File: config.mk
export PLATFORM = ihp-sg13g2
export DESIGN_NAME = sketch_issue_ctrl
export DESIGN_NICKNAME = d
export VERILOG_FILES = /design/src/rtl/sketch_issue_ctrl.sv
export SDC_FILE = /design/constraint.sdc
export NUM_CORES = 1
export LEC_CHECK = 0
export BUFFER_PORTS_ARGS = -buffer_cell sg13g2_buf_2
export CORE_AREA = 20 20 190 193
export DETAILED_ROUTE_END_ITERATION = 6
export DIE_AREA = 0 0 210 213
export PLACE_DENSITY = 0.65
export SETUP_SLACK_MARGIN = 0.1
export SYNTH_ARGS = -nofsm -noshare
export SYNTH_HDL_FRONTEND = slang
export SYNTH_SLANG_ARGS = --single-unit
File: constraint.sdc
create_clock -name clk -period 4 [get_ports clk]
set_input_delay 0.2 -clock clk [delete_from_list [all_inputs] [get_ports clk]]
set_output_delay 0.2 -clock clk [all_outputs]
set_load 0.1 [all_outputs]
File: src/rtl/sketch_issue_ctrl.sv
// Round-robin issue front-end for the count-min sketch, with epoch counting
// and the stop / drain / clear sequencing of the sketch counters.
module sketch_issue_ctrl #(
  parameter int unsigned NUM_REQ      = 4,
  parameter int unsigned ADDR_SIZE    = 22,
  parameter int unsigned SKETCH_LAT   = 5,
  parameter int unsigned CLEAR_CYCLES = 4,
  parameter int unsigned EPOCH_W      = 32
) (
  input  logic                                clk,
  input  logic                                rst_n,
  input  logic [NUM_REQ-1:0]                  req_valid,
  input  logic [NUM_REQ-1:0][ADDR_SIZE-1:0]   req_addr,
  output logic [NUM_REQ-1:0]                  req_ready,
  input  logic [EPOCH_W-1:0]                  epoch_len,
  input  logic                                clear_req,
  output logic                                sk_valid,
  output logic [ADDR_SIZE-1:0]                sk_addr,
  output logic                                sk_query_rst_n,
  output logic                                busy,
  output logic                                clear_done,
  output logic [7:0]                          epoch_id,
  output logic [31:0]                         issue_cnt
);

  localparam int unsigned LG_W    = $clog2(NUM_REQ);
  localparam int unsigned CNT_MAX = (SKETCH_LAT > CLEAR_CYCLES) ? SKETCH_LAT : CLEAR_CYCLES;
  localparam int unsigned CNT_W   = $clog2(CNT_MAX + 1);

  localparam logic [1:0] ST_RUN   = 2'd0;
  localparam logic [1:0] ST_DRAIN = 2'd1;
  localparam logic [1:0] ST_CLEAR = 2'd2;

  logic [1:0]           state, state_d;
  logic [CNT_W-1:0]     cnt, cnt_d;
  logic [LG_W-1:0]      last_grant, last_grant_d;
  logic [EPOCH_W-1:0]   epoch_cnt, epoch_cnt_d;
  logic [31:0]          issue_cnt_d;
  logic [7:0]           epoch_id_d;
  logic                 sk_valid_d;
  logic [ADDR_SIZE-1:0] sk_addr_d;
  logic                 grant_vld;
  logic [LG_W-1:0]      grant_idx;
  logic                 trigger;

  assign trigger = clear_req || ((epoch_len != '0) && (epoch_cnt >= epoch_len));

  // Round-robin pick: nearest asserted requester after last_grant (descending scan, nearest wins)
  always_comb begin
    int unsigned idx;
    grant_vld = 1'b0;
    grant_idx = last_grant;
    idx       = 0;
    for (int k = int'(NUM_REQ); k > 0; k--) begin
      idx = (32'(last_grant) + 32'(k)) % NUM_REQ;
      if (req_valid[LG_W'(idx)]) begin
        grant_vld = 1'b1;
        grant_idx = LG_W'(idx);
      end
    end
  end

  // Next-state and next-output logic
  always_comb begin
    state_d      = state;
    cnt_d        = cnt;
    last_grant_d = last_grant;
    epoch_cnt_d  = epoch_cnt;
    issue_cnt_d  = issue_cnt;
    epoch_id_d   = epoch_id;
    sk_valid_d   = 1'b0;
    sk_addr_d    = sk_addr;
    req_ready    = '0;
    case (state)
      ST_RUN: begin
        if (trigger) begin
          state_d = ST_DRAIN;
          cnt_d   = CNT_W'(SKETCH_LAT);
        end else if (grant_vld) begin
          req_ready    = NUM_REQ'(1) << grant_idx;
          last_grant_d = grant_idx;
          epoch_cnt_d  = (epoch_cnt == '1) ? epoch_cnt : epoch_cnt + EPOCH_W'(1);
          issue_cnt_d  = issue_cnt + 32'd1;
          sk_valid_d   = 1'b1;
          sk_addr_d    = req_addr[grant_idx];
        end
      end
      ST_DRAIN: begin
        cnt_d = cnt - CNT_W'(1);
        if (cnt == CNT_W'(1)) begin
          state_d = ST_CLEAR;
          cnt_d   = CNT_W'(CLEAR_CYCLES);
        end
      end
      ST_CLEAR: begin
        cnt_d = cnt - CNT_W'(1);
        if (cnt == CNT_W'(1)) begin
          state_d     = ST_RUN;
          epoch_cnt_d = '0;
          epoch_id_d  = epoch_id + 8'd1;
        end
      end
      default: state_d = ST_RUN;
    endcase
  end

  // State and registered outputs; status flags follow the next state so they are flop-driven
  always_ff @(posedge clk or negedge rst_n) begin
    if (!rst_n) begin
      state          <= ST_RUN;
      cnt            <= '0;
      last_grant     <= LG_W'(NUM_REQ - 1);
      epoch_cnt      <= '0;
      issue_cnt      <= '0;
      epoch_id       <= '0;
      sk_valid       <= 1'b0;
      sk_addr        <= '0;
      sk_query_rst_n <= 1'b1;
      busy           <= 1'b0;
      clear_done     <= 1'b0;
    end else begin
      state          <= state_d;
      cnt            <= cnt_d;
      last_grant     <= last_grant_d;
      epoch_cnt      <= epoch_cnt_d;
      issue_cnt      <= issue_cnt_d;
      epoch_id       <= epoch_id_d;
      sk_valid       <= sk_valid_d;
      sk_addr        <= sk_addr_d;
      sk_query_rst_n <= (state_d != ST_CLEAR);
      busy           <= (state_d != ST_RUN);
      clear_done     <= (state == ST_CLEAR) && (state_d == ST_RUN);
    end
  end

endmodule

After elaboration in Yosys (flattened, before gate mapping)

Cells that the tools add are included.

Register bits after elaboration: 105
Bits of input ports: 127
Output and inout bits: 70
Logic and storage cells: 86

$add $sub $neg: 8
Magnitude comparators: 6
Eq/ne operators: 10
Shift operators: 1
Muxes and demuxes: 36
Bitwise logic cells: 1
Reductions and logical operators: 13

Operators with widths:

| operator              | number |
|---|---|
| $mux 32               | 4 |
| $add 32x1->32 const B | 2 |
| $pmux 32 s2           | 1 |
| $bmux 22 s2           | 1 |
| $eq 32x32->1 const B  | 1 |
| $ge 32x32->1          | 1 |
| $reduce_bool 32->1    | 1 |
| $mux 22               | 1 |
| $lt 2x3->1 const B    | 5 |
| $mux 2                | 7 |
| $mux 4                | 3 |
| $ne 2x2->1 const B    | 6 |
| $mux 1                | 11 |
| $pmux 3 s3            | 1 |
| $add 8x1->8 const B   | 1 |
| $bmux 1 s2            | 4 |
| $mux 3                | 2 |
| $pmux 2 s3            | 1 |
| $reduce_and 5->1      | 1 |
| $add 2x1->2 const B   | 2 |
| $add 2x2->2 const B   | 2 |
| $logic_not 2->1       | 2 |
| $reduce_and 2->1      | 2 |
| $reduce_bool 2->1     | 2 |
| other kinds (10)      | 11 |

Logic depth before layout (Yosys ltp)

Gate-level depths: netlist of run 1.

Word-level depth: 11
Depth in mapped cells: 12
Gate-level depth less buffers: 8

Least setup slack after synthesis of run 1

OpenSTA, ideal clock, no wires.

Path type: register to output
Start: register epoch_cnt[0]
End: output port req_ready[0]
Arrival time: 2.283 ns
Required time: 3.800 ns
Path slack: 1.517 ns
Cell stages (with the launch flop): 12
Path buffers: 3
Cell sequence: dfrbpq_1 > buf_16 > nor2b_2 > a221oi_1 > a221oi_1 > or4_1 > nand4_1 > a221oi_1 > buf_8 > nand2_2 > buf_8 > nor3_1

Cells in the longest elaborated chain, start to end: 5

Ends and longest elaborated chain:

| item                   | RTL line | text |
|---|---|---|
| start, declared        | 37       | `logic [EPOCH_W-1:0] epoch_cnt, epoch_cnt_d;` |
| start signal, assigned | 125      | `epoch_cnt <= epoch_cnt_d;` |
| $ge 32x32->1           | 46       | `assign trigger = clear_req \|\| ((epoch_len != '0) && (epoch_cnt >= epoch_len));` |
| $logic_and 1x1->1      | 46       |  |
| $logic_or 1x1->1       | 46       |  |
| $mux 4                 | 76       | `if (trigger) begin` |
| $mux 4                 | 74       | `case (state)` |
| end, declared          | 14       | `output logic [NUM_REQ-1:0] req_ready,` |

No other way between the ends.

Final worst setup path of run 1

Start: register epoch_cnt[0]
End: register issue_cnt[24]

Cells in the longest elaborated chain, start to end: 5

Ends and longest elaborated chain:

| item                       | RTL line | text |
|---|---|---|
| $ge 32x32->1               | 46       |  |
| $logic_and 1x1->1          | 46       |  |
| $logic_or 1x1->1           | 46       |  |
| $not 1->1 (no line)        | -        |  |
| $reduce_and 3->1 (no line) | -        |  |
| end signal, assigned       | 126      | `issue_cnt <= issue_cnt_d;` |
| end, declared              | 23       | `output logic [31:0] issue_cnt` |

No other way between the ends.
A chain may end at the register's enable or synchronous reset.

==> results of run 1 <==
[stage by stage]
step | utilization, % | hold slack [ns] | instance area (um^2) | instances | total power (W)
global placement | 48.8 | 0.270 | 14100 | 957 | 0.00341
finish | 51.5 | 0.0935 | 14800 | 981 | 0.00431
global route | 51.5 | 0.0641 | 14800 | 981 | 0.00448
detailed placement | 48.8 | 0.271 | 14100 | 957 | 0.00342
floorplan | - | 0.297 | 12700 | 767 | 0.00314
CTS | 51.5 | 0.0660 | 14800 | 981 | 0.00434
[layer usage]
metal,share of wire (%),GRT usage [%],up-vias
Metal2,48,18.8,2833
Metal5,0,0,-
Metal4,1.0,0,0
Metal1,-,-,3240
Metal3,51,15.4,75
[sequential cells by signal, indices dropped and copies added, names as in the netlist]
signal,count
busy,1
clear_done,1
cnt,3
epoch_cnt,32
epoch_id,8
issue_cnt,32
last_grant,2
sk_addr,22
sk_query_rst_n,1
sk_valid,1
state,2
[final cells by class]
cell class	count	area (um^2)
fillers	1645	14000
multi-input cells	544	6390
flip-flops and latches	105	5140
repair buffers	263	2270
clock buffers	17	749
inverters	45	249
clock inverters	7	38.1
[cell families (layout without fill, tap and decap cells)]
logic type / Yosys count / after routing / share of synthesized area, %
compound gates: 117 / 117 / 9.61
xor+xnor: 47 / 47 / 5.37
flops: 105 / 105 / 40.5
simple gates: 331 / 331 / 24.9
buf+inv: 118 / 332 / 9.17
mux: 49 / 49 / 10.5
[power by group through the flow]
stage | registers, W | logic, W | clock network [W]
2_1_floorplan | 0.00227 | 0.000870 | 0
3_3_place_gp | 0.00183 | 0.00158 | 0
3_5_place_dp | 0.00183 | 0.00159 | 0
4_1_cts | 0.00182 | 0.00159 | 0.000928
5_1_grt | 0.00184 | 0.00167 | 0.000965
6_report | 0.00182 | 0.00158 | 0.000907
[worst max-delay path, delay by kind of cell, from the launching register on]
family                    cells  cell delay [ns]
buffers and inverters         5             0.91
AOI/OAI and AO/OA             3             0.72
and+or+nand+nor               4             0.63
DFF                           1             0.24
xor gates and xnor gates      1             0.13
[path summary, 6_finish.rpt]
| path | to | slack, ns | depth (start not counted) |
|---|---|---|---|
| worst min register to register | issue_cnt[31]$_DFFE_PN0P_ | 0.28 | 1 |
| worst max register to register | issue_cnt[24]$_DFFE_PN0P_ | 1.25 | 13 |
| worst min-delay path | issue_cnt[0]$_DFFE_PN0P_ | 0.09 | 1 |
| max in group asynchronous | epoch_cnt[0]$_DFFE_PN0P_ | 2.97 | 5 |
| worst max-delay path | issue_cnt[24]$_DFFE_PN0P_ | 1.25 | 13 |
| min in group clk | sk_addr[11]$_DFFE_PN0P_ | 0.24 | 3 |
[placed cells by master, fill, tap and decap left out]
cell type,count
sg13g2_a21o_1,16
sg13g2_or3_1,2
sg13g2_nor4_2,2
sg13g2_or2_1,6
sg13g2_inv_1,50
sg13g2_nand3_1,39
sg13g2_and3_1,11
sg13g2_buf_2,197
sg13g2_nor2_1,37
sg13g2_nand4_1,44
sg13g2_and2_1,22
sg13g2_buf_1,66
sg13g2_nor2_2,3
sg13g2_nor2b_2,2
sg13g2_nor3_2,1
sg13g2_and3_2,1
sg13g2_buf_16,16
sg13g2_xor2_1,7
sg13g2_inv_2,2
sg13g2_mux2_1,27
sg13g2_nor3_1,20
sg13g2_mux4_1,22
sg13g2_nand3b_1,12
sg13g2_xnor2_1,40
sg13g2_a21oi_1,20
sg13g2_nand2b_1,33
sg13g2_dfrbpq_1,105
sg13g2_a22oi_1,26
sg13g2_buf_8,1
sg13g2_nor2b_1,20
sg13g2_nand2_1,49
sg13g2_or4_1,3
sg13g2_o21ai_1,45
sg13g2_a221oi_1,10
sg13g2_and4_1,10
sg13g2_nor4_1,13
sg13g2_nand2_2,1
==> PnR_summary.wiki, run 1 <==
{| class="wikitable"
! Metric !! Value
|-
| Share of the clock period used by the worst path || 68.8%
|-
| Fin. max-slew vios || 0
|-
| Violations in the final reports || max-fanout violations
|-
| Most frequent cell after synthesis || sg13g2_dfrbpq_1
|-
| Required arrival time at the worst endpoint || 4.18 ns
|-
| RSZ-0062 raised after global routing || no
|-
| Combinational share of power || 36.8%
|-
| Total wire length after detailed routing || 28,300 um
|-
| Final critical delay including setup and external delays || 2.75 ns
|-
| Origin of the worst setup path || epoch_cnt[0]$_DFFE_PN0P_
|-
| Yosys synthesis warning count || 1
|-
| Tapcells inserted || 0
|-
| WL Metal4 || 290 um
|-
| Cells along the critical path || nor2b_2 -> a221oi_1 -> a221oi_1 -> or4_1 -> nand4_1 -> a221oi_1 -> buf_2 -> buf_1 -> buf_1 -> buf_1 -> buf_1 -> nand4_1 -> xnor2_1
|-
| Overflow left after global routing || 0
|-
| Sink count of the clock tree || 105
|-
| # setup viols final || 0
|-
| Reg-to-Reg Start || epoch_cnt[0]$_DFFE_PN0P_
|-
| Crit. End Element || flip-flop
|-
| Clock-pin slew reported for the worst setup and hold paths after clock tree synthesis || 0.03 ns
|-
| CP Launch Type || flip-flop
|-
| Pin count of the biggest net entering global routing || 17
|-
| Number of clock buffers inserted by TritonCTS || 17
|-
| Synthesized area || 12,700 um^2
|-
| Cells after synthesis || 767
|-
| Post-layout nets || 1,103
|-
| Power density relative to cell area || 290 nW/um^2
|-
| Worst ir drop on vdd || 0.00445 V
|-
| Number of antenna diodes || 0
|-
| Switching power || 0.00141 W
|-
| Post-synthesis to final-layout area growth || 16.8%
|-
| Hold crit path type || primary input to async pin
|-
| Slew margin rel. || 81.2%
|-
| Max-cap violations || 0
|-
| Maximum root-to-sink buffer count || 2
|-
| Placement Rows || 45
|-
| Worst clock skew || 0.0114 ns
|-
| Minimum setup slack after placement || 1.12 ns
|-
| Synthesized net count || 894
|-
| Avg Inst Size Synth || 16.6 um^2
|-
| Max incr delay on CP || 0.47 ns
|-
| Top area cells in the synthesized netlist || sg13g2_dfrbpq_1 40%, sg13g2_mux4_1 6.6%, sg13g2_xnor2_1 4.6%
|-
| Number of buffers inserted by post-CTS setup repair || 0
|-
| Global-route wire length before repair || 43,600 um
|-
| Relative contribution of the clock network to total power || 21.0%
|-
| Sw Ratio || 32.8%
|-
| Sequential power share || 42.2%
|-
| WL per Instance || 28.8 um
|-
| Post-synthesis sequential area ratio || 40.5%
|-
| Clock network latency to the later pin of the worst-skew pair || 0.30 ns
|-
| HPWL after detailed placement || 23,100 um
|-
| Largest fanout of any net on the critical path || 8
|-
| Dominant register cell in the synthesized netlist || sg13g2_dfrbpq_1
|-
| Starting Density || 44.1%
|-
| Library cell occupying the most area in the post-synthesis netlist || sg13g2_dfrbpq_1
|-
| Total Die Area || 44,700 um^2
|-
| Layout cell share with drive strength beyond 1 || 23.0%
|-
| Highest attainable clock frequency || 363 MHz
|-
| Placer's final routability congestion estimate || 0.630
|-
| Routed vias/inst || 6.27
|-
| CORE AREA || 28,800 um^2
|-
| Total negative setup slack || 0 ns
|-
| Final number of hold-violating endpoints || 0
|-
| Library cell used as clock root buffer || sg13g2_buf_8
|-
| Actual transition at the worst max-transition pin || 0.472 ns
|-
| Critical path's slowest cell || sg13g2_a221oi_1
|-
| Wl on Metal2 || 13,600 um
|-
| Post-route setup slack || 1.25 ns
|-
| All-Layer GR Usage || 8.47%
|-
| Number of antenna violations at the first check in global routing || 0
|-
| Number of buffers inserted by port buffering || 196
|-
| Total of hold buffers inserted after clock tree synthesis || 0
|-
| Die extent in y || 213 um
|-
| Io pins || 197
|-
| Cell variety after synth || 38
|-
| Router iterations before antenna repair || 4
|-
| Setup Crit Path Kind || flip-flop to flip-flop
|-
| Number of remaining DRC errors || 0
|-
| Chip width || 210 um
|-
| Lkg Pwr || 963 nW
|-
| # resized after CTS || 0
|-
| Metal3 Routed Length || 14,500 um
|-
| Antenna Nets Post-Route || 0
|-
| Arrival time of the worst setup path || 2.93 ns
|-
| Top cell by count, worst path || sg13g2_buf_1
|-
| TritonCTS clock tree || done
|-
| Initial DRC Count || 303
|-
| Number of global-route vias before repair || 6,489
|-
| H-tree lvl count || 4
|-
| Number of synthesized register bits || 105
|-
| Number of vias in the routed layout || 6,148
|-
| Cell types with the highest counts after synthesis || 105 x sg13g2_dfrbpq_1, 49 x sg13g2_nand2_1, 45 x sg13g2_o21ai_1
|-
| Internal power contribution || 0.00290 W
|-
| Number of max-fanout violations in the final report || 1
|-
| Area share of the largest cell type after synthesis || 40.5%
|-
| Status || complete, but fails checks
|}
(Power assumes the default switching activity.)
==> run 2: changes to the inputs <==
==> constraint.sdc (replaced) <==
create_clock -name clk -period 2.56 [get_ports clk]
set_input_delay 0.128 -clock clk [delete_from_list [all_inputs] [get_ports clk]]
set_output_delay 0.128 -clock clk [all_outputs]
set_load 0.1 [all_outputs]
==> run 2 against run 1 <==
  * Combinational power rose by 57%
  * Sequential power rose by 55%
  * Critical path type is now flip-flop to output pin
  * Wire length rose by 2.2%
  * Utilization rose by 0.27 points
  * Flip-flop and latch count did not move
  * Non-clock buffer count rose by 9
  * Clock power rose by 59%
  * First-iteration DRC count rose by 14%
  * The run still ends with max-fanout violations unresolved
  * Global-route usage rose by 0.19 points
  * Register-to-register slack got worse by 0.91 ns
  * Power rose by 57%
==> PnR_summary.wiki, run 2 (synthesis results as in run 1) <==
{| class="wikitable"
! Metric !! Value
|-
| R2R depth || 12
|-
| Number of buffers inserted by port buffering || 196
|-
| Router iterations before antenna repair || 5
|-
| Area after DPL || 14,100 um^2
|-
| Placer's final routability congestion estimate || 0.639
|-
| Arrival time of the worst setup path || 2.17 ns
|-
| RSZ-0062 raised after global routing || no
|-
| Setup Crit Path Kind || flip-flop to output pin
|-
| Worst flop-to-flop path endpoint || epoch_cnt[15]$_DFFE_PN0P_
|-
| Maximum root-to-sink buffer count || 2
|-
| Power density relative to cell area || 453 nW/um^2
|-
| Actual transition at the worst max-transition pin || 0.520 ns
|-
| Number of global-route vias before repair || 6,630
|-
| # setup viols final || 0
|-
| Setup slack, reg-to-reg || 0.34 ns
|-
| Layout cell share with drive strength beyond 1 || 23.5%
|-
| Chip width || 210 um
|-
| HPWL after detailed placement || 23,500 um
|-
| Antenna Nets Post-Route || 0
|-
| Slew margin rel. || 79.3%
|-
| Number of buffers inserted by post-CTS setup repair || 0
|-
| Leading cell type in the layout, fill and taps excluded || sg13g2_buf_2
|-
| Fin. max-slew vios || 0
|-
| Cells along the critical path || nor2b_2 -> a221oi_1 -> a221oi_1 -> or4_1 -> nand4_1 -> a221oi_1 -> buf_2 -> nand2_2 -> nor3_1 -> buf_2
|-
| Number of clock buffers inserted by TritonCTS || 17
|-
| Clock network latency to the later pin of the worst-skew pair || 0.31 ns
|-
| Highest attainable clock frequency || 434 MHz
|-
| Overflow left after global routing || 0
|-
| Fin area || 14,900 um^2
|-
| WL per Instance || 29.2 um
|-
| Post-layout nets || 1,112
|-
| Number of vias in the routed layout || 6,235
|-
| Clock-pin slew reported for the worst setup and hold paths after clock tree synthesis || 0.03 ns
|-
| H-tree lvl count || 4
|-
| Die extent in y || 213 um
|-
| Required arrival time at the worst endpoint || 2.43 ns
|-
| Total Die Area || 44,700 um^2
|-
| Worst clock skew || 0.0205 ns
|-
| Number of max-fanout violations in the final report || 1
|-
| Library cell used as clock root buffer || sg13g2_buf_8
|-
| Total negative setup slack || 0 ns
|-
| Placement Rows || 45
|-
| Hold crit path type || primary input to async pin
|-
| Sink count of the clock tree || 105
|-
| Post-synthesis to final-layout area growth || 17.4%
|-
| Critical path's slowest cell || sg13g2_nand4_1
|-
| Total of hold buffers inserted after clock tree synthesis || 0
|-
| Tapcells inserted || 0
|-
| Total wire length after detailed routing || 28,900 um
|-
| Share of the clock period used by the worst path || 89.9%
|-
| TritonCTS clock tree || done
|-
| Largest registers || epoch_cnt: 32 flops, issue_cnt: 32 flops, sk_addr: 22 flops
|-
| Final critical delay including setup and external delays || 2.30 ns
|-
| Pin count of the biggest net entering global routing || 17
|-
| Lkg Pwr || 950 nW
|-
| Crit. End Element || output pin
|-
| Commonest cells after routing, fill and taps aside || 204 x sg13g2_buf_2, 105 x sg13g2_dfrbpq_1, 68 x sg13g2_buf_1, 50 x sg13g2_inv_1, 49 x sg13g2_nand2_1
|-
| Multi-input gate area || 6390 um^2
|-
| Bufs and invs on worst path || 2
|-
| Largest fanout of any net on the critical path || 7
|-
| Count of fill cells added during filler insertion || 1,671
|-
| Number of remaining DRC errors || 0
|-
| Number of antenna violations at the first check in global routing || 0
|-
| Global-route wire length before repair || 44,200 um
|-
| Starting Density || 44.1%
|-
| Routed vias/inst || 6.30
|-
| Number of antenna diodes || 0
|-
| CP Launch Type || flip-flop
|-
| Top cell by count, worst path || sg13g2_a221oi_1
|-
| Max-cap violations || 0
|-
| Worst ir drop on vdd || 0.00789 V
|-
| Area occupied by registers || 5140 um^2
|-
| Reg-to-Reg Start || epoch_cnt[0]$_DFFE_PN0P_
|-
| All-Layer GR Usage || 8.66%
|-
| Max incr delay on CP || 0.29 ns
|-
| Io pins || 197
|-
| # resized after CTS || 0
|-
| Violations in the final reports || max-fanout violations
|-
| Family with the most delay on the worst path || simple AND/OR/NAND/NOR gates
|-
| Final number of hold-violating endpoints || 0
|-
| CORE AREA || 28,800 um^2
|-
| Initial DRC Count || 344
|-
| Status || complete, but fails checks
|}
==> run 2: how the worst max path moves through the flow <==
stage	cells after the start	endpoint	from
6_report	10	req_ready[2]	epoch_cnt[0]$_DFFE_PN0P_
2_1_floorplan	11	req_ready[0]	epoch_cnt[0]$_DFFE_PN0P_
3_3_place_gp	12	epoch_cnt[19]$_DFFE_PN0P_	epoch_len[6]
4_1_cts	9	req_ready[3]	epoch_cnt[0]$_DFFE_PN0P_
3_5_place_dp	12	epoch_cnt[13]$_DFFE_PN0P_	epoch_len[10]
5_1_grt	10	req_ready[2]	epoch_cnt[0]$_DFFE_PN0P_
==> run 2: layer usage <==
layer / vias to the layer above / global-route usage (%) / wire length [um]
Metal3: 133 / 15.7 / 14600
Metal2: 2838 / 19.2 / 13800
Metal4: 5 / 0.0100 / 543
Metal5: - / 0 / 37
Metal1: 3259 / - / -
==> run 2: layout make-up <==
type                            instances  area share, %
Timing Repair Buffer                  272           15.7
Multi-Input combinational cell        544           42.9
Sequential cell                       105           34.5
Clock inverter                          7          0.255
Clock buffer                           17           5.02
Inverter                               45           1.67
==> run 2: where the power goes <==
part           internal [W]  switching [W]
Sequential          0.00267       0.000164
Combinational      0.000917        0.00157
Clock              0.000945       0.000492
Total               0.00453        0.00222
==> run 2: worst register-to-register path, stage by stage, from the launching register on <==
cell and delay, ns:
sg13g2_dfrbpq_1 0.24, sg13g2_nor2b_2 0.08, sg13g2_a221oi_1 0.08, sg13g2_a221oi_1 0.17
sg13g2_or4_1 0.13, sg13g2_nand4_1 0.29, sg13g2_a221oi_1 0.23, sg13g2_buf_2 0.14
sg13g2_buf_2 0.12, sg13g2_buf_1 0.19, sg13g2_buf_1 0.22, sg13g2_nand4_1 0.15
sg13g2_nand2b_1 0.07
==> run 2: stage by stage <==
stage / hold WS (ns) / worst slack, ns / power (W) / util [%] / cells
2_1_floorplan: 0.225 / 0.149 / 0.00490 / - / 767
6_report: 0.0662 / 0.258 / 0.00675 / 51.8 / 990
5_1_grt: 0.0257 / 0.107 / 0.00702 / 51.8 / 990
4_1_cts: 0.0756 / 0.202 / 0.00679 / 51.7 / 989
3_5_place_dp: 0.269 / 0.217 / 0.00535 / 49.0 / 965
3_3_place_gp: 0.268 / 0.302 / 0.00532 / 49.0 / 965
==> run 3: changes to the inputs <==
--- a/config.mk
+++ b/config.mk
@@ -5,7 +5,7 @@
 export SDC_FILE = /design/constraint.sdc
 export NUM_CORES = 1
 export LEC_CHECK = 0
-export BUFFER_PORTS_ARGS = -buffer_cell sg13g2_buf_2
+export BUFFER_PORTS_ARGS = -buffer_cell sg13g2_buf_4
 export CORE_AREA = 20 20 190 193
 export DETAILED_ROUTE_END_ITERATION = 6
 export DIE_AREA = 0 0 210 213
==> run 3 against run 2 <==
  * The flow still finishes with violations (max-fanout violations)
  * Fmax is 2.0% higher
  * Final cell count decreased by 0.20%
  * Clock power is essentially flat
  * Hold slack lost 0.034 ns
  * Sequential power is essentially flat
  * Count of clock-buffer cells in the layout is the same
  * Combinational power grew 7%
  * Non-clock buffer count shrank 2
  * Clock skew fell by 0.0085 ns
  * Sequential share of layout area shrank 2.3 points
==> PnR_summary.wiki, run 3 (synthesis results as in run 1) <==
{| class="wikitable"
! Metric !! Value
|-
| Largest fanout of any net on the critical path || 7
|-
| Arrival time of the worst setup path || 2.13 ns
|-
| Number of remaining DRC errors || 0
|-
| Initial DRC Count || 290
|-
| Number of max-fanout violations in the final report || 1
|-
| WL per Instance || 29.5 um
|-
| Count of fill cells added during filler insertion || 1,577
|-
| Number of clock buffers inserted by TritonCTS || 17
|-
| Clock network latency to the later pin of the worst-skew pair || 0.30 ns
|-
| Number of buffers inserted by port buffering || 196
|-
| Slew margin rel. || 78.7%
|-
| Setup Crit Path Kind || flip-flop to output pin
|-
| Worst flop-to-flop path endpoint || issue_cnt[7]$_DFFE_PN0P_
|-
| Placer's final routability congestion estimate || 0.638
|-
| Post-synthesis to final-layout area growth || 25.9%
|-
| Top cell by count, worst path || sg13g2_a221oi_1
|-
| Io pins || 197
|-
| Post-layout util || 55.5%
|-
| Final critical delay including setup and external delays || 2.26 ns
|-
| Leading cell type in the layout, fill and taps excluded || sg13g2_buf_4
|-
| Total negative setup slack || 0 ns
|-
| Share of the clock period used by the worst path || 88.1%
|-
| Tapcells inserted || 0
|-
| Global-route wire length before repair || 45,200 um
|-
| # setup viols final || 0
|-
| All-Layer GR Usage || 8.83%
|-
| Library cell used as clock root buffer || sg13g2_buf_8
|-
| Max-cap violations || 0
|-
| Family with the most delay on the worst path || simple AND/OR/NAND/NOR gates
|-
| Clock-pin slew reported for the worst setup and hold paths after clock tree synthesis || 0.03 ns
|-
| Largest registers || epoch_cnt: 32 flops, issue_cnt: 32 flops, sk_addr: 22 flops
|-
| Worst ir drop on vdd || 0.00431 V
|-
| Hold crit path type || primary input to async pin
|-
| CP Launch Type || flip-flop
|-
| Setup slack, reg-to-reg || 0.38 ns
|-
| Actual transition at the worst max-transition pin || 0.533 ns
|-
| Placement Rows || 45
|-
| Power density relative to cell area || 433 nW/um^2
|-
| Bufs and invs on worst path || 2
|-
| Required arrival time at the worst endpoint || 2.43 ns
|-
| Final number of hold-violating endpoints || 0
|-
| Total of hold buffers inserted after clock tree synthesis || 0
|-
| HPWL after detailed placement || 24,100 um
|-
| Antenna Nets Post-Route || 0
|-
| Post-route setup slack || 0.304 ns
|-
| R2R depth || 12
|-
| Number of antenna diodes || 0
|-
| CORE AREA || 28,800 um^2
|-
| Commonest cells after routing, fill and taps aside || 196 x sg13g2_buf_4, 105 x sg13g2_dfrbpq_1, 65 x sg13g2_buf_1, 50 x sg13g2_inv_1, 49 x sg13g2_nand2_1
|-
| Chip width || 210 um
|-
| Cells along the critical path || nor2b_2 -> a221oi_1 -> a221oi_1 -> or4_1 -> nand4_1 -> a221oi_1 -> buf_2 -> nand2_2 -> nor3_1 -> buf_4
|-
| Maximum root-to-sink buffer count || 2
|-
| Max incr delay on CP || 0.27 ns
|-
| Crit. End Element || output pin
|-
| Pin count of the biggest net entering global routing || 17
|-
| Fin. max-slew vios || 0
|-
| Critical path's slowest cell || sg13g2_nand4_1
|-
| Sink count of the clock tree || 105
|-
| RSZ-0062 raised after global routing || no
|-
| Starting Density || 44.1%
|-
| Lkg Pwr || 917 nW
|-
| Router iterations before antenna repair || 4
|-
| Worst-case hold slack || 0.0321 ns
|-
| Highest attainable clock frequency || 443 MHz
|-
| # resized after CTS || 0
|-
| H-tree lvl count || 4
|-
| Routed vias/inst || 6.23
|-
| Number of buffers inserted by post-CTS setup repair || 0
|-
| Layout cell share with drive strength beyond 1 || 23.7%
|-
| Worst clock skew || 0.0120 ns
|-
| Number of global-route vias before repair || 6,666
|-
| Status || complete, but fails checks
|-
| Number of antenna violations at the first check in global routing || 0
|-
| Reg-to-Reg Start || epoch_cnt[0]$_DFFE_PN0P_
|-
| Final instance count without filler cells || 988
|-
| Cell count after placement || 963
|-
| Die extent in y || 213 um
|-
| Post-layout nets || 1,110
|-
| Overflow left after global routing || 0
|-
| TritonCTS clock tree || done
|-
| Total wire length after detailed routing || 29,100 um
|-
| Minimum setup slack after placement || 0.147 ns
|-
| Total Die Area || 44,700 um^2
|-
| Gr busiest metal || Metal2
|-
| Global routing Metal3 resource utilization || 16.2%
|-
| Metal4 Track Usage GR || 0.0804%
|-
| Metal2 track demand over resource || 19.3%
|-
| Violations in the final reports || max-fanout violations
|-
| Number of vias in the routed layout || 6,157
|}
run 3: cell count changes in the layout (fill, tap and decap cells not counted):
| cell | delta |
|---|---|
| sg13g2_buf_4 | +196 |
| sg13g2_buf_2 | -196 |
| sg13g2_buf_8 | +1 |
| sg13g2_buf_1 | -3 |
run 3: layout make-up:
type	count	area (um^2)	share of cell area, %
inverters	45	249	1.55
multi-input cells	544	6390	40.0
clock buffers	17	749	4.69
repair buffers	270	3410	21.3
clock inverters	7	38.1	0.238
flip-flops and latches	105	5140	32.2
run 3: layer usage:
| metal | vias up | routed length (um) |
|---|---|---|
| Metal1 | 3263 | - |
| Metal2 | 2800 | 13400 |
| Metal3 | 90 | 15200 |
| Metal4 | 4 | 456 |
| Metal5 | - | 77 |
run 3: through the flow:
step,area (um^2),power [W]
final,16000,0.00693
after CTS,16000,0.00697
after floorplan,12700,0.00490
after detailed placement,15200,0.00554
after global routing,16000,0.00720
after global placement,15200,0.00553
run 3: how the worst max path moves through the flow:
stage	slack (ns)	depth (start not counted)	from	end
after CTS	0.19	9	epoch_cnt[13]$_DFFE_PN0P_	req_ready[0]
after floorplan	0.15	11	epoch_cnt[0]$_DFFE_PN0P_	req_ready[0]
after global placement	0.24	12	epoch_len[10]	issue_cnt[7]$_DFFE_PN0P_
after global routing	0.12	10	epoch_cnt[14]$_DFFE_PN0P_	req_ready[2]
final	0.30	10	epoch_cnt[0]$_DFFE_PN0P_	req_ready[1]
after detailed placement	0.15	12	epoch_len[10]	issue_cnt[7]$_DFFE_PN0P_
run 3: report_power, final:
group	total [W]	switching [W]	internal, W
Clock	0.00142	0.000477	0.000943
Sequential	0.00285	0.000177	0.00267
Combinational	0.00266	0.00158	0.00108
Total	0.00693	0.00224	0.00469
run 3: worst register-to-register path: stages (launching register included):
cell and delay [ns]:
sg13g2_dfrbpq_1 0.24, sg13g2_nor2b_2 0.08, sg13g2_a221oi_1 0.08, sg13g2_a221oi_1 0.16, sg13g2_or4_1 0.12, sg13g2_nand4_1 0.27
sg13g2_a221oi_1 0.26, sg13g2_buf_2 0.15, sg13g2_buf_2 0.14, sg13g2_buf_2 0.14, sg13g2_buf_1 0.16, sg13g2_nand4_1 0.15
sg13g2_xnor2_1 0.11
